### src/rtl/mem_access_stage.sv
// MEM stage of the 64-bit in-order pipeline: issues load/store transactions on the
// data-memory port, aligns/extends load data and presents registered results to MEM/WB.
module mem_access_stage #(
    parameter int unsigned TIMEOUT = 255
) (
    input  logic        clk,
    input  logic        rst,
    input  logic        in_valid,
    input  logic        in_memread,
    input  logic        in_memwrite,
    input  logic [2:0]  in_funct3,
    input  logic [63:0] in_alu,
    input  logic [63:0] in_store_data,
    input  logic [63:0] in_pc4,
    input  logic [4:0]  in_rd,
    input  logic        in_regwrite,
    input  logic        in_memtoreg,
    output logic        mem_stall,
    output logic        dmem_req,
    output logic        dmem_we,
    output logic [63:0] dmem_addr,
    output logic [63:0] dmem_wdata,
    output logic [7:0]  dmem_wstrb,
    input  logic        dmem_ack,
    input  logic [63:0] dmem_rdata,
    output logic        out_valid,
    output logic [63:0] rd_data_out,
    output logic [63:0] alu_data_out,
    output logic [63:0] pc4_out,
    output logic [4:0]  rd_out,
    output logic        regwrite_out,
    output logic        memtoreg_out,
    output logic        fault_out,
    output logic [1:0]  fault_cause
);

    localparam int unsigned CNT_W = (TIMEOUT < 1) ? 1 : $clog2(TIMEOUT + 1);

    typedef enum logic {S_IDLE, S_WAIT} state_t;

    state_t             state_q, state_d;
    logic [CNT_W-1:0]   cnt_q, cnt_d;
    logic               dmem_req_q, dmem_req_d;
    logic               dmem_we_q, dmem_we_d;
    logic [7:0]         dmem_wstrb_q, dmem_wstrb_d;
    logic [63:0]        dmem_wdata_q, dmem_wdata_d;
    logic [63:0]        cap_alu_q, cap_alu_d;
    logic [63:0]        cap_pc4_q, cap_pc4_d;
    logic [4:0]         cap_rd_q, cap_rd_d;
    logic               cap_regwrite_q, cap_regwrite_d;
    logic               cap_memtoreg_q, cap_memtoreg_d;
    logic [2:0]         cap_funct3_q, cap_funct3_d;
    logic               out_valid_q, out_valid_d;
    logic [63:0]        rd_data_q, rd_data_d;
    logic [63:0]        alu_data_q, alu_data_d;
    logic [63:0]        pc4_q, pc4_d;
    logic [4:0]         rd_q, rd_d;
    logic               regwrite_q, regwrite_d;
    logic               memtoreg_q, memtoreg_d;
    logic               fault_q, fault_d;
    logic [1:0]         fault_cause_q, fault_cause_d;

    logic               mem_op, illegal, misaligned, timeout;
    logic [63:0]        store_rep, load_sh, load_ext;
    logic [7:0]         strb_base;

    // Request decode: size legality, alignment and lane-replicated store data
    always_comb begin
        mem_op     = in_memread | in_memwrite;
        illegal    = (in_memread & in_memwrite)
                   | (in_memread & (in_funct3 == 3'b111))
                   | (in_memwrite & in_funct3[2]);
        misaligned = 1'b0;
        store_rep  = in_store_data;
        strb_base  = 8'hFF;
        case (in_funct3[1:0])
            2'b00: begin
                store_rep = {8{in_store_data[7:0]}};
                strb_base = 8'h01;
            end
            2'b01: begin
                misaligned = in_alu[0];
                store_rep  = {4{in_store_data[15:0]}};
                strb_base  = 8'h03;
            end
            2'b10: begin
                misaligned = |in_alu[1:0];
                store_rep  = {2{in_store_data[31:0]}};
                strb_base  = 8'h0F;
            end
            default: misaligned = |in_alu[2:0];
        endcase
    end

    // Load return path: shift the addressed lane down, then truncate and extend
    always_comb begin
        load_sh  = dmem_rdata >> {cap_alu_q[2:0], 3'b000};
        load_ext = load_sh;
        case (cap_funct3_q)
            3'b000:  load_ext = {{56{load_sh[7]}},  load_sh[7:0]};
            3'b001:  load_ext = {{48{load_sh[15]}}, load_sh[15:0]};
            3'b010:  load_ext = {{32{load_sh[31]}}, load_sh[31:0]};
            3'b100:  load_ext = {56'd0, load_sh[7:0]};
            3'b101:  load_ext = {48'd0, load_sh[15:0]};
            3'b110:  load_ext = {32'd0, load_sh[31:0]};
            default: load_ext = load_sh;
        endcase
    end

    always_comb begin
        state_d        = state_q;
        cnt_d          = cnt_q;
        dmem_req_d     = dmem_req_q;
        dmem_we_d      = dmem_we_q;
        dmem_wstrb_d   = dmem_wstrb_q;
        dmem_wdata_d   = dmem_wdata_q;
        cap_alu_d      = cap_alu_q;
        cap_pc4_d      = cap_pc4_q;
        cap_rd_d       = cap_rd_q;
        cap_regwrite_d = cap_regwrite_q;
        cap_memtoreg_d = cap_memtoreg_q;
        cap_funct3_d   = cap_funct3_q;
        out_valid_d    = 1'b0;
        rd_data_d      = rd_data_q;
        alu_data_d     = alu_data_q;
        pc4_d          = pc4_q;
        rd_d           = rd_q;
        regwrite_d     = regwrite_q;
        memtoreg_d     = memtoreg_q;
        fault_d        = fault_q;
        fault_cause_d  = fault_cause_q;
        mem_stall      = 1'b0;
        timeout        = (state_q == S_WAIT) && !dmem_ack && (cnt_q == CNT_W'(TIMEOUT));

        case (state_q)
            S_IDLE: begin
                if (in_valid) begin
                    if (mem_op && !illegal && !misaligned) begin
                        mem_stall      = 1'b1;
                        state_d        = S_WAIT;
                        cnt_d          = '0;
                        dmem_req_d     = 1'b1;
                        dmem_we_d      = in_memwrite;
                        dmem_wstrb_d   = in_memwrite ? 8'(strb_base << in_alu[2:0]) : 8'h00;
                        dmem_wdata_d   = store_rep;
                        cap_alu_d      = in_alu;
                        cap_pc4_d      = in_pc4;
                        cap_rd_d       = in_rd;
                        cap_regwrite_d = in_regwrite;
                        cap_memtoreg_d = in_memtoreg;
                        cap_funct3_d   = in_funct3;
                    end else begin
                        // Non-memory op or faulting access completes in one cycle
                        out_valid_d   = 1'b1;
                        rd_data_d     = '0;
                        alu_data_d    = in_alu;
                        pc4_d         = in_pc4;
                        rd_d          = in_rd;
                        memtoreg_d    = in_memtoreg;
                        fault_d       = mem_op;
                        regwrite_d    = in_regwrite & !mem_op;
                        fault_cause_d = !mem_op ? 2'b00 : (illegal ? 2'b10 : 2'b01);
                    end
                end
            end
            S_WAIT: begin
                mem_stall = !dmem_ack && !timeout;
                if (dmem_ack || timeout) begin
                    state_d       = S_IDLE;
                    dmem_req_d    = 1'b0;
                    dmem_we_d     = 1'b0;
                    dmem_wstrb_d  = 8'h00;
                    out_valid_d   = 1'b1;
                    alu_data_d    = cap_alu_q;
                    pc4_d         = cap_pc4_q;
                    rd_d          = cap_rd_q;
                    memtoreg_d    = cap_memtoreg_q;
                    fault_d       = !dmem_ack;
                    fault_cause_d = dmem_ack ? 2'b00 : 2'b11;
                    regwrite_d    = cap_regwrite_q & dmem_ack;
                    rd_data_d     = (dmem_ack && !dmem_we_q) ? load_ext : 64'd0;
                end else begin
                    cnt_d = cnt_q + CNT_W'(1);
                end
            end
            default: state_d = S_IDLE;
        endcase
    end

    always_ff @(posedge clk or posedge rst) begin
        if (rst) begin
            state_q        <= S_IDLE;
            cnt_q          <= '0;
            dmem_req_q     <= 1'b0;
            dmem_we_q      <= 1'b0;
            dmem_wstrb_q   <= '0;
            dmem_wdata_q   <= '0;
            cap_alu_q      <= '0;
            cap_pc4_q      <= '0;
            cap_rd_q       <= '0;
            cap_regwrite_q <= 1'b0;
            cap_memtoreg_q <= 1'b0;
            cap_funct3_q   <= '0;
            out_valid_q    <= 1'b0;
            rd_data_q      <= '0;
            alu_data_q     <= '0;
            pc4_q          <= '0;
            rd_q           <= '0;
            regwrite_q     <= 1'b0;
            memtoreg_q     <= 1'b0;
            fault_q        <= 1'b0;
            fault_cause_q  <= '0;
        end else begin
            state_q        <= state_d;
            cnt_q          <= cnt_d;
            dmem_req_q     <= dmem_req_d;
            dmem_we_q      <= dmem_we_d;
            dmem_wstrb_q   <= dmem_wstrb_d;
            dmem_wdata_q   <= dmem_wdata_d;
            cap_alu_q      <= cap_alu_d;
            cap_pc4_q      <= cap_pc4_d;
            cap_rd_q       <= cap_rd_d;
            cap_regwrite_q <= cap_regwrite_d;
            cap_memtoreg_q <= cap_memtoreg_d;
            cap_funct3_q   <= cap_funct3_d;
            out_valid_q    <= out_valid_d;
            rd_data_q      <= rd_data_d;
            alu_data_q     <= alu_data_d;
            pc4_q          <= pc4_d;
            rd_q           <= rd_d;
            regwrite_q     <= regwrite_d;
            memtoreg_q     <= memtoreg_d;
            fault_q        <= fault_d;
            fault_cause_q  <= fault_cause_d;
        end
    end

    assign dmem_req     = dmem_req_q;
    assign dmem_we      = dmem_we_q;
    assign dmem_addr    = {cap_alu_q[63:3], 3'b000};
    assign dmem_wdata   = dmem_wdata_q;
    assign dmem_wstrb   = dmem_wstrb_q;
    assign out_valid    = out_valid_q;
    assign rd_data_out  = rd_data_q;
    assign alu_data_out = alu_data_q;
    assign pc4_out      = pc4_q;
    assign rd_out       = rd_q;
    assign regwrite_out = regwrite_q;
    assign memtoreg_out = memtoreg_q;
    assign fault_out    = fault_q;
    assign fault_cause  = fault_cause_q;

endmodule

### config.mk
export PLATFORM = ihp-sg13g2
export DESIGN_NAME = mem_access_stage
export DESIGN_NICKNAME = d
export VERILOG_FILES = /design/src/rtl/mem_access_stage.sv
export SDC_FILE = /design/constraint.sdc
export NUM_CORES = 1
export LEC_CHECK = 0
export ABC_CLOCK_PERIOD_IN_PS = 22600
export BUFFER_PORTS_ARGS = -buffer_cell sg13g2_buf_2
export CORE_AREA = 18 18 285 288
export CTS_CLUSTER_SIZE = 4
export DETAILED_ROUTE_END_ITERATION = 10
export DIE_AREA = 0 0 303 306
export PLACE_DENSITY = 0.92
export SYNTH_ARGS = -nofsm -noshare
export SYNTH_HDL_FRONTEND = slang
export SYNTH_SLANG_ARGS = --single-unit
### constraint.sdc
create_clock -name clk -period 22.6 [get_ports clk]
set_input_delay 4.52 -clock clk [delete_from_list [all_inputs] [get_ports clk]]
set_output_delay 4.52 -clock clk [all_outputs]
set_load 0.02 [all_outputs]
==> reports/metrics.cfg, run 1 <==
[min_path]
min-delay-start = dmem_wdata[44]
hold_class = flip-flop to flip-flop

[power_and_ir_drop]
power.total_mw = 2.97
p_per_area_nw_per_um2 = 59.8
p_leak_nw = 1900
ir_drop_mv = 0.705

[synth]
synth_area_leader_cell = dfrbpq_1
synthMuxAreaShare_pct = 27.2
ys_seq_area_share_pct = 52.7
synth_top_area_share_pct = 52.7
ys_ff_latch = 424
yosys.area_share.simple_pct = 6.58
ys_types = 33
synth_compound_area_share_pct = 6.06
ys.flop_type = dfrbpq_1
syn_inst = 1808
syn_area_um2 = 39400
synth_warnings = 1
synthXorXnorAreaFrac_pct = 0.0368
synth_area_per_cell_um2 = 21.8
synth_comb_area_leader = multiplexers
ys_top_cells_by_area = dfrbpq_1, mux2_1, o21ai_1

[die]
start_util_pct = 55.1
die_w_um = 303
die_area_um2 = 92700
fp.coreArea_um2 = 71500
rows = 71
io_pins = 614
taps = 0
die_h_um = 306

[drt]
via_count = 18000
drc = 0
via_per_inst = 7.08
drtIter0Drc = 1480
wl_per_cell_um = 40.4
final_antenna_net_count = 0
firstDrtPassIters = 5
wirelength_mm = 102

[global_route]
grt_pass1_wl_mm = 150
metal3_usage_pct = 19.6
gr-total-overflow = 0
use_metal2_pct = 36.6
antenna_found_initial = 0
busiest_layer = Metal2
metal4_usage_pct = 1.63
grt_max_degree = 17
track_usage_pct = 13.9
first_global_vias = 18100

[sta]
tns_ns = 0
slew_headroom_pct = 77.8
setup_viol = 0
clock.fmax_ghz = 0.0975
fin_skew_ns = 0.0154
rsz0062_at_grt = no
post-route-period-util_pct = 45.4
setup_ws_ns = 12.35
period_needed_ns = 10.25
maxSlewViolCount = 0
hold_viol_final = 0
drv_fanout = 1
worst_slew_pin_slew_ns = 0.558

[placement]
dpl.hpwl_mm = 75.6
dpl_cell_area_um2 = 43800
dp_worst_setup_slack_ns = 12.38
gp_congestion = 0.621
port_buffers = 610
dp_cells = 2409

[critical_path]
critPathRequiredTime_ns = 18.08
worstSetupPathType = input port to primary output
cp_data_arrival_time_ns = 5.73
worstReg2RegStart = cnt_q[0]
cp-startpoint = in_alu[0]
slowest_stage = a221oi_1
cp_common_cell = buf_2
cp_max_fo = 8
max_stage_delay_ns = 0.24
start_kind = input port
crit_chain = buf_2 > buf_1 > or2_1 > a221oi_1 > nand2b_1 > a21o_1 > inv_1 > buf_2
cp-end-kind = primary output

[layout]
stdcell_area_um2 = 49700
finalNetCount = 2806
final_layout_size_suffix_gt1_share_pct = 29.3
stdcell_count = 2538
syn2layout_area_growth_pct = 26.1
n_antenna_cell = 0
fillers = 2731

[cts]
clock_path_buffers = 3
cts_num_sinks = 424
cts_tree = done
htreeDepth = 4
clk_pin_slew_ns = 0.02
post_cts_resized = 0
postCtsSetupBuffers = 0
cts_hold_buf = 0
numCtsBuffers = 123
clock_latency_ns = 0.42
cts_root_buf = buf_8

[run_status]
violations = max-fanout violations
status = finished with violations

[job]
drv_cap = 0

==> cell usage after synthesis (all sizes together) (22+ instances only) <==
cell type and n:
nand3 57, dfrbpq 424, nor2b 37, a22oi 31, a21oi 63, nor2 39, mux4 22, nor3 28
nand2b 43, buf 244, mux2 544, inv 22, o21ai 133, nand2 67
==> layout make-up <==
| cell class | count | area [um^2] | area share [%] |
|---|---|---|---|
| multi-input cells | 1117 | 15700 | 31.6 |
| tie cells | 3 | 21.8 | 0.0438 |
| inverters | 22 | 120 | 0.241 |
| clock buffers | 129 | 5830 | 11.7 |
| flip-flops and latches | 424 | 20800 | 41.8 |
| repair buffers | 843 | 7220 | 14.5 |
==> registers in the layout (all words and copies together), names as in the netlist <==
register,flops
fault_out,1
cap_alu_q,64
cnt_q,8
alu_data_out,64
pc4_out,64
dmem_wstrb,8
cap_rd_q,5
regwrite_out,1
cap_memtoreg_q,1
dmem_we,1
state_q,1
fault_cause,2
cap_funct3_q,3
memtoreg_out,1
rd_data_out,64
cap_pc4_q,64
dmem_wdata,64
rd_out,5
cap_regwrite_q,1
out_valid,1
dmem_req,1
==> per-stage QoR <==
stage	hold slack, ns	util [%]
4_1_cts	0.287	69.5
3_5_place_dp	0.281	61.3
3_3_place_gp	0.274	61.3
5_1_grt	0.308	69.5
2_1_floorplan	0.262	-
6_report	0.290	69.5
==> critical path: cells and delay by family <==
family          cells  cell delay [ns]
buf+inv             4             0.51
compound gates      2             0.42
simple gates        2             0.29
==> cell families (layout without fill, tap and decap cells) <==
family,after synthesis,after routing
flops,424,424
compound gates,248,248
simple gates,302,302
other cells,1,3
xor+xnor,1,1
buf+inv,266,994
mux,566,566
==> final timing paths <==
kind                               endpoint  slack, ns  cells after the start
min reg2reg                  dmem_wdata[44]       0.29                      2
max in group asynchronous   rd_data_out[40]      16.27                      9
max reg2reg                alu_data_out[38]      19.54                     10
min                          dmem_wdata[44]       0.29                      2
min in group asynchronous     cap_alu_q[36]       4.48                      2
max                               mem_stall      12.35                      8
==> per-layer routing <==
metal | part of all wire [%] | wire, um | vias to the layer above
Metal5 | 0.080 | 82 | -
Metal4 | 7.2 | 7350 | 23
Metal3 | 40 | 41100 | 989
Metal2 | 53 | 53900 | 8816
Metal1 | - | - | 8143
==> cell usage in the layout, fill, tap and decap left out <==
cell type | Yosys | layout
a21o_1 | 17 | 17
a21oi_1 | 63 | 63
a221oi_1 | 4 | 4
a22oi_1 | 31 | 31
and2_1 | 17 | 17
and3_1 | 1 | 1
and4_1 | 1 | 1
buf_1 | 150 | 233
buf_16 | 12 | 128
buf_2 | 34 | 610
buf_8 | 17 | 1
dfrbpq_1 | 424 | 424
inv_1 | 22 | 22
mux2_1 | 544 | 544
mux4_1 | 22 | 22
nand2_1 | 67 | 67
nand2b_1 | 42 | 42
nand2b_2 | 1 | 1
nand3_1 | 57 | 57
nand3b_1 | 1 | 1
nand4_1 | 2 | 2
nor2_1 | 38 | 38
nor2_2 | 1 | 1
nor2b_1 | 36 | 36
nor2b_2 | 1 | 1
nor3_1 | 28 | 28
nor4_1 | 2 | 2
nor4_2 | 1 | 1
o21ai_1 | 133 | 133
or2_1 | 6 | 6
tielo | 1 | 3
xor2_1 | 1 | 1
==> power breakdown <==
part	switching, mW	total [mW]	internal (mW)
clock network	0.312	1.13	0.821
logic	0.267	0.515	0.248
registers	0.0835	1.32	1.24
total	0.662	2.97	2.31
No activity file was read; power rests on OpenSTA's default activity.
==> run 2, diff against run 1 <==
==> config.mk (replaced) <==
export PLATFORM = ihp-sg13g2
export DESIGN_NAME = mem_access_stage
export DESIGN_NICKNAME = d
export VERILOG_FILES = /design/src/rtl/mem_access_stage.sv
export SDC_FILE = /design/constraint.sdc
export NUM_CORES = 1
export LEC_CHECK = 0
export ABC_AREA = 1
export ABC_CLOCK_PERIOD_IN_PS = 9500
export BUFFER_PORTS_ARGS = -buffer_cell sg13g2_buf_2
export CORE_AREA = 18 18 292 295
export CTS_CLUSTER_SIZE = 4
export DETAILED_ROUTE_END_ITERATION = 10
export DIE_AREA = 0 0 310 313
export PLACE_DENSITY = 0.89
export SYNTH_ARGS = -nofsm -noshare
export SYNTH_HDL_FRONTEND = slang
export SYNTH_SLANG_ARGS = --single-unit
==> constraint.sdc (replaced) <==
create_clock -name clk -period 9.5 [get_ports clk]
set_input_delay 1.9 -clock clk [delete_from_list [all_inputs] [get_ports clk]]
set_output_delay 1.9 -clock clk [all_outputs]
set_load 0.02 [all_outputs]
==> reports/metrics.cfg, run 2 <==
[critical_path]
rrSetupSlack_ns = 6.60
start_kind = input port
worstReg2RegStart = cnt_q[0]
r2r-end = alu_data_out[22]
critPathRequiredTime_ns = 7.60
cp-end-kind = primary output
worstSetupEndpoint = mem_stall
cp_data_arrival_time_ns = 3.08
r2r_cells = 14
worstSetupPathType = input port to primary output
cp_max_fo = 8
cp-startpoint = in_funct3[1]

[sta]
hold_viol_final = 0
slew_headroom_pct = 86.4
fin_skew_ns = 0.00862
worst_slew_pin_slew_ns = 0.341
clock.fmax_ghz = 0.201
maxSlewViolCount = 0
post-route-period-util_pct = 52.4
setup_viol = 0
period_needed_ns = 4.98
rsz0062_at_grt = no
drv_fanout = 1
tns_ns = 0

[synth]
synth_top_area_share_pct = 51.8
ys_top_cells_by_area = dfrbpq_1, o21ai_1, mux2_1
synth_warnings = 1
syn_inst = 2320
synth_common_cells = o21ai_1, dfrbpq_1, nand2_1
synth_area_per_cell_um2 = 17.3
ys_types = 31
yosysMostFrequentCell = o21ai_1
ys_ff_latch = 424
ys.flop_type = dfrbpq_1
ys_seq_area_share_pct = 51.8
synth_area_leader_cell = dfrbpq_1
syn_area_um2 = 40100

[drt]
final_antenna_net_count = 0
wirelength_mm = 104
drc = 0
via_count = 20500
drtIter0Drc = 1827
wl_per_cell_um = 33.3
via_per_inst = 6.59
firstDrtPassIters = 5

[cts]
cts_tree = done
postCtsSetupBuffers = 0
cts_hold_buf = 0
htreeDepth = 4
cts_root_buf = buf_8
post_cts_resized = 0
clk_pin_slew_ns = 0.02
clock_path_buffers = 3
clock_latency_ns = 0.42
cts_num_sinks = 424
numCtsBuffers = 123

[global_route]
grt_max_degree = 17
antenna_found_initial = 0
track_usage_pct = 13.5
grt_pass1_wl_mm = 154
first_global_vias = 20000
gr-total-overflow = 0

[min_path]
hold_class = flip-flop to flip-flop
hold_path_depth = 2

[die]
fp.coreArea_um2 = 75500
taps = 0
die_w_um = 310
die_h_um = 313
io_pins = 614
rows = 73
die_area_um2 = 97000
start_util_pct = 53.1

[run_status]
violations = max-fanout violations
status = finished with violations

[layout]
fillers = 3272
stdcell_area_um2 = 50200
n_antenna_cell = 0
syn2layout_area_growth_pct = 25.3
finalNetCount = 3387
layout_commonest_cell = buf_2
final_cell_mix = buf_2, o21ai_1, dfrbpq_1, nand2_1, buf_1
final_layout_size_suffix_gt1_share_pct = 29.4
register_area_um2 = 20800
stdcell_count = 3119
multiInputGateArea_um2 = 15400

[placement]
gp_congestion = 0.626
dpl.hpwl_mm = 80.6
dpl_cell_area_um2 = 44400
dp_cells = 2990
port_buffers = 610

[power_and_ir_drop]
pwr-share-seq_pct = 44.8
p_per_area_nw_per_um2 = 143
pwr-share-clk_pct = 37.2
internal_power_mw = 5.44
p_leak_nw = 2070
power.share.switching_pct = 24.0
p_sw_mw = 1.72
ir_drop_mv = 2.82
power.share.combinational_pct = 17.9

[job]
drv_cap = 0

-- run 2: routing by layer --
| metal | GRT usage [%] | wire length [um] | part of all wire [%] |
|---|---|---|---|
| Metal5 | 0 | 165 | 0.16 |
| Metal4 | 1.29 | 8280 | 8.0 |
| Metal3 | 19.0 | 41200 | 40 |
| Metal2 | 35.9 | 54200 | 52 |
-- run 2: cell type report --
type / instances / share of cell area, %
flip-flops and latches: 424 / 41.4
multi-input cells: 1562 / 30.6
repair buffers: 916 / 15.4
clock buffers: 129 / 11.6
inverters: 85 / 0.940
tie cells: 3 / 0.0434
-- run 2: how the worst min path moves through the flow --
stage | slack [ns] | endpoint | from
after floorplan | 0.27 | cap_regwrite_q | cap_regwrite_q
after global placement | 0.28 | dmem_wdata[7] | dmem_wdata[7]
after detailed placement | 0.28 | memtoreg_out | memtoreg_out
after CTS | 0.29 | pc4_out[3] | pc4_out[3]
after global routing | 0.30 | dmem_wdata[42] | dmem_wdata[42]
final | 0.29 | pc4_out[23] | pc4_out[23]
-- run 2: cells by family after synthesis --
kind of cell    after synthesis  synth area share, %
simple gates                833                 18.1
mux                         150                 6.79
flops                       424                 51.8
xor+xnor                      3                0.109
compound gates              576                 13.3
buf+inv                     333                 9.84
other cells                   1               0.0181
-- run 2: per-stage QoR --
step | hold WS [ns] | util [%] | total power, mW | setup slack (ns)
floorplan | 0.271 | - | 4.09 | 0.263
global placement | 0.277 | 58.8 | 4.41 | 4.60
detailed placement | 0.281 | 58.8 | 4.47 | 4.55
CTS | 0.288 | 66.5 | 7.16 | 4.56
global route | 0.297 | 66.5 | 7.38 | 4.40
finish | 0.286 | 66.5 | 7.16 | 4.52
-- run 2: power groups by stage --
stage          clock (mW)  combinational (mW)  sequential [mW]
3_3_place_gp            0                1.21             3.20
3_5_place_dp            0                1.25             3.22
5_1_grt              2.75                1.38             3.25
4_1_cts              2.68                1.27             3.21
6_report             2.67                1.28             3.21
2_1_floorplan           0               0.744             3.35
-- run 2: worst max-delay path, stage by stage --
cell	delay, ns
buf_2	0.09
nand2_1	0.06
buf_1	0.18
inv_2	0.08
nand2_1	0.04
a21oi_1	0.07
inv_1	0.06
nand2_1	0.10
nand2_1	0.07
nand2_1	0.18
inv_1	0.10
buf_2	0.15
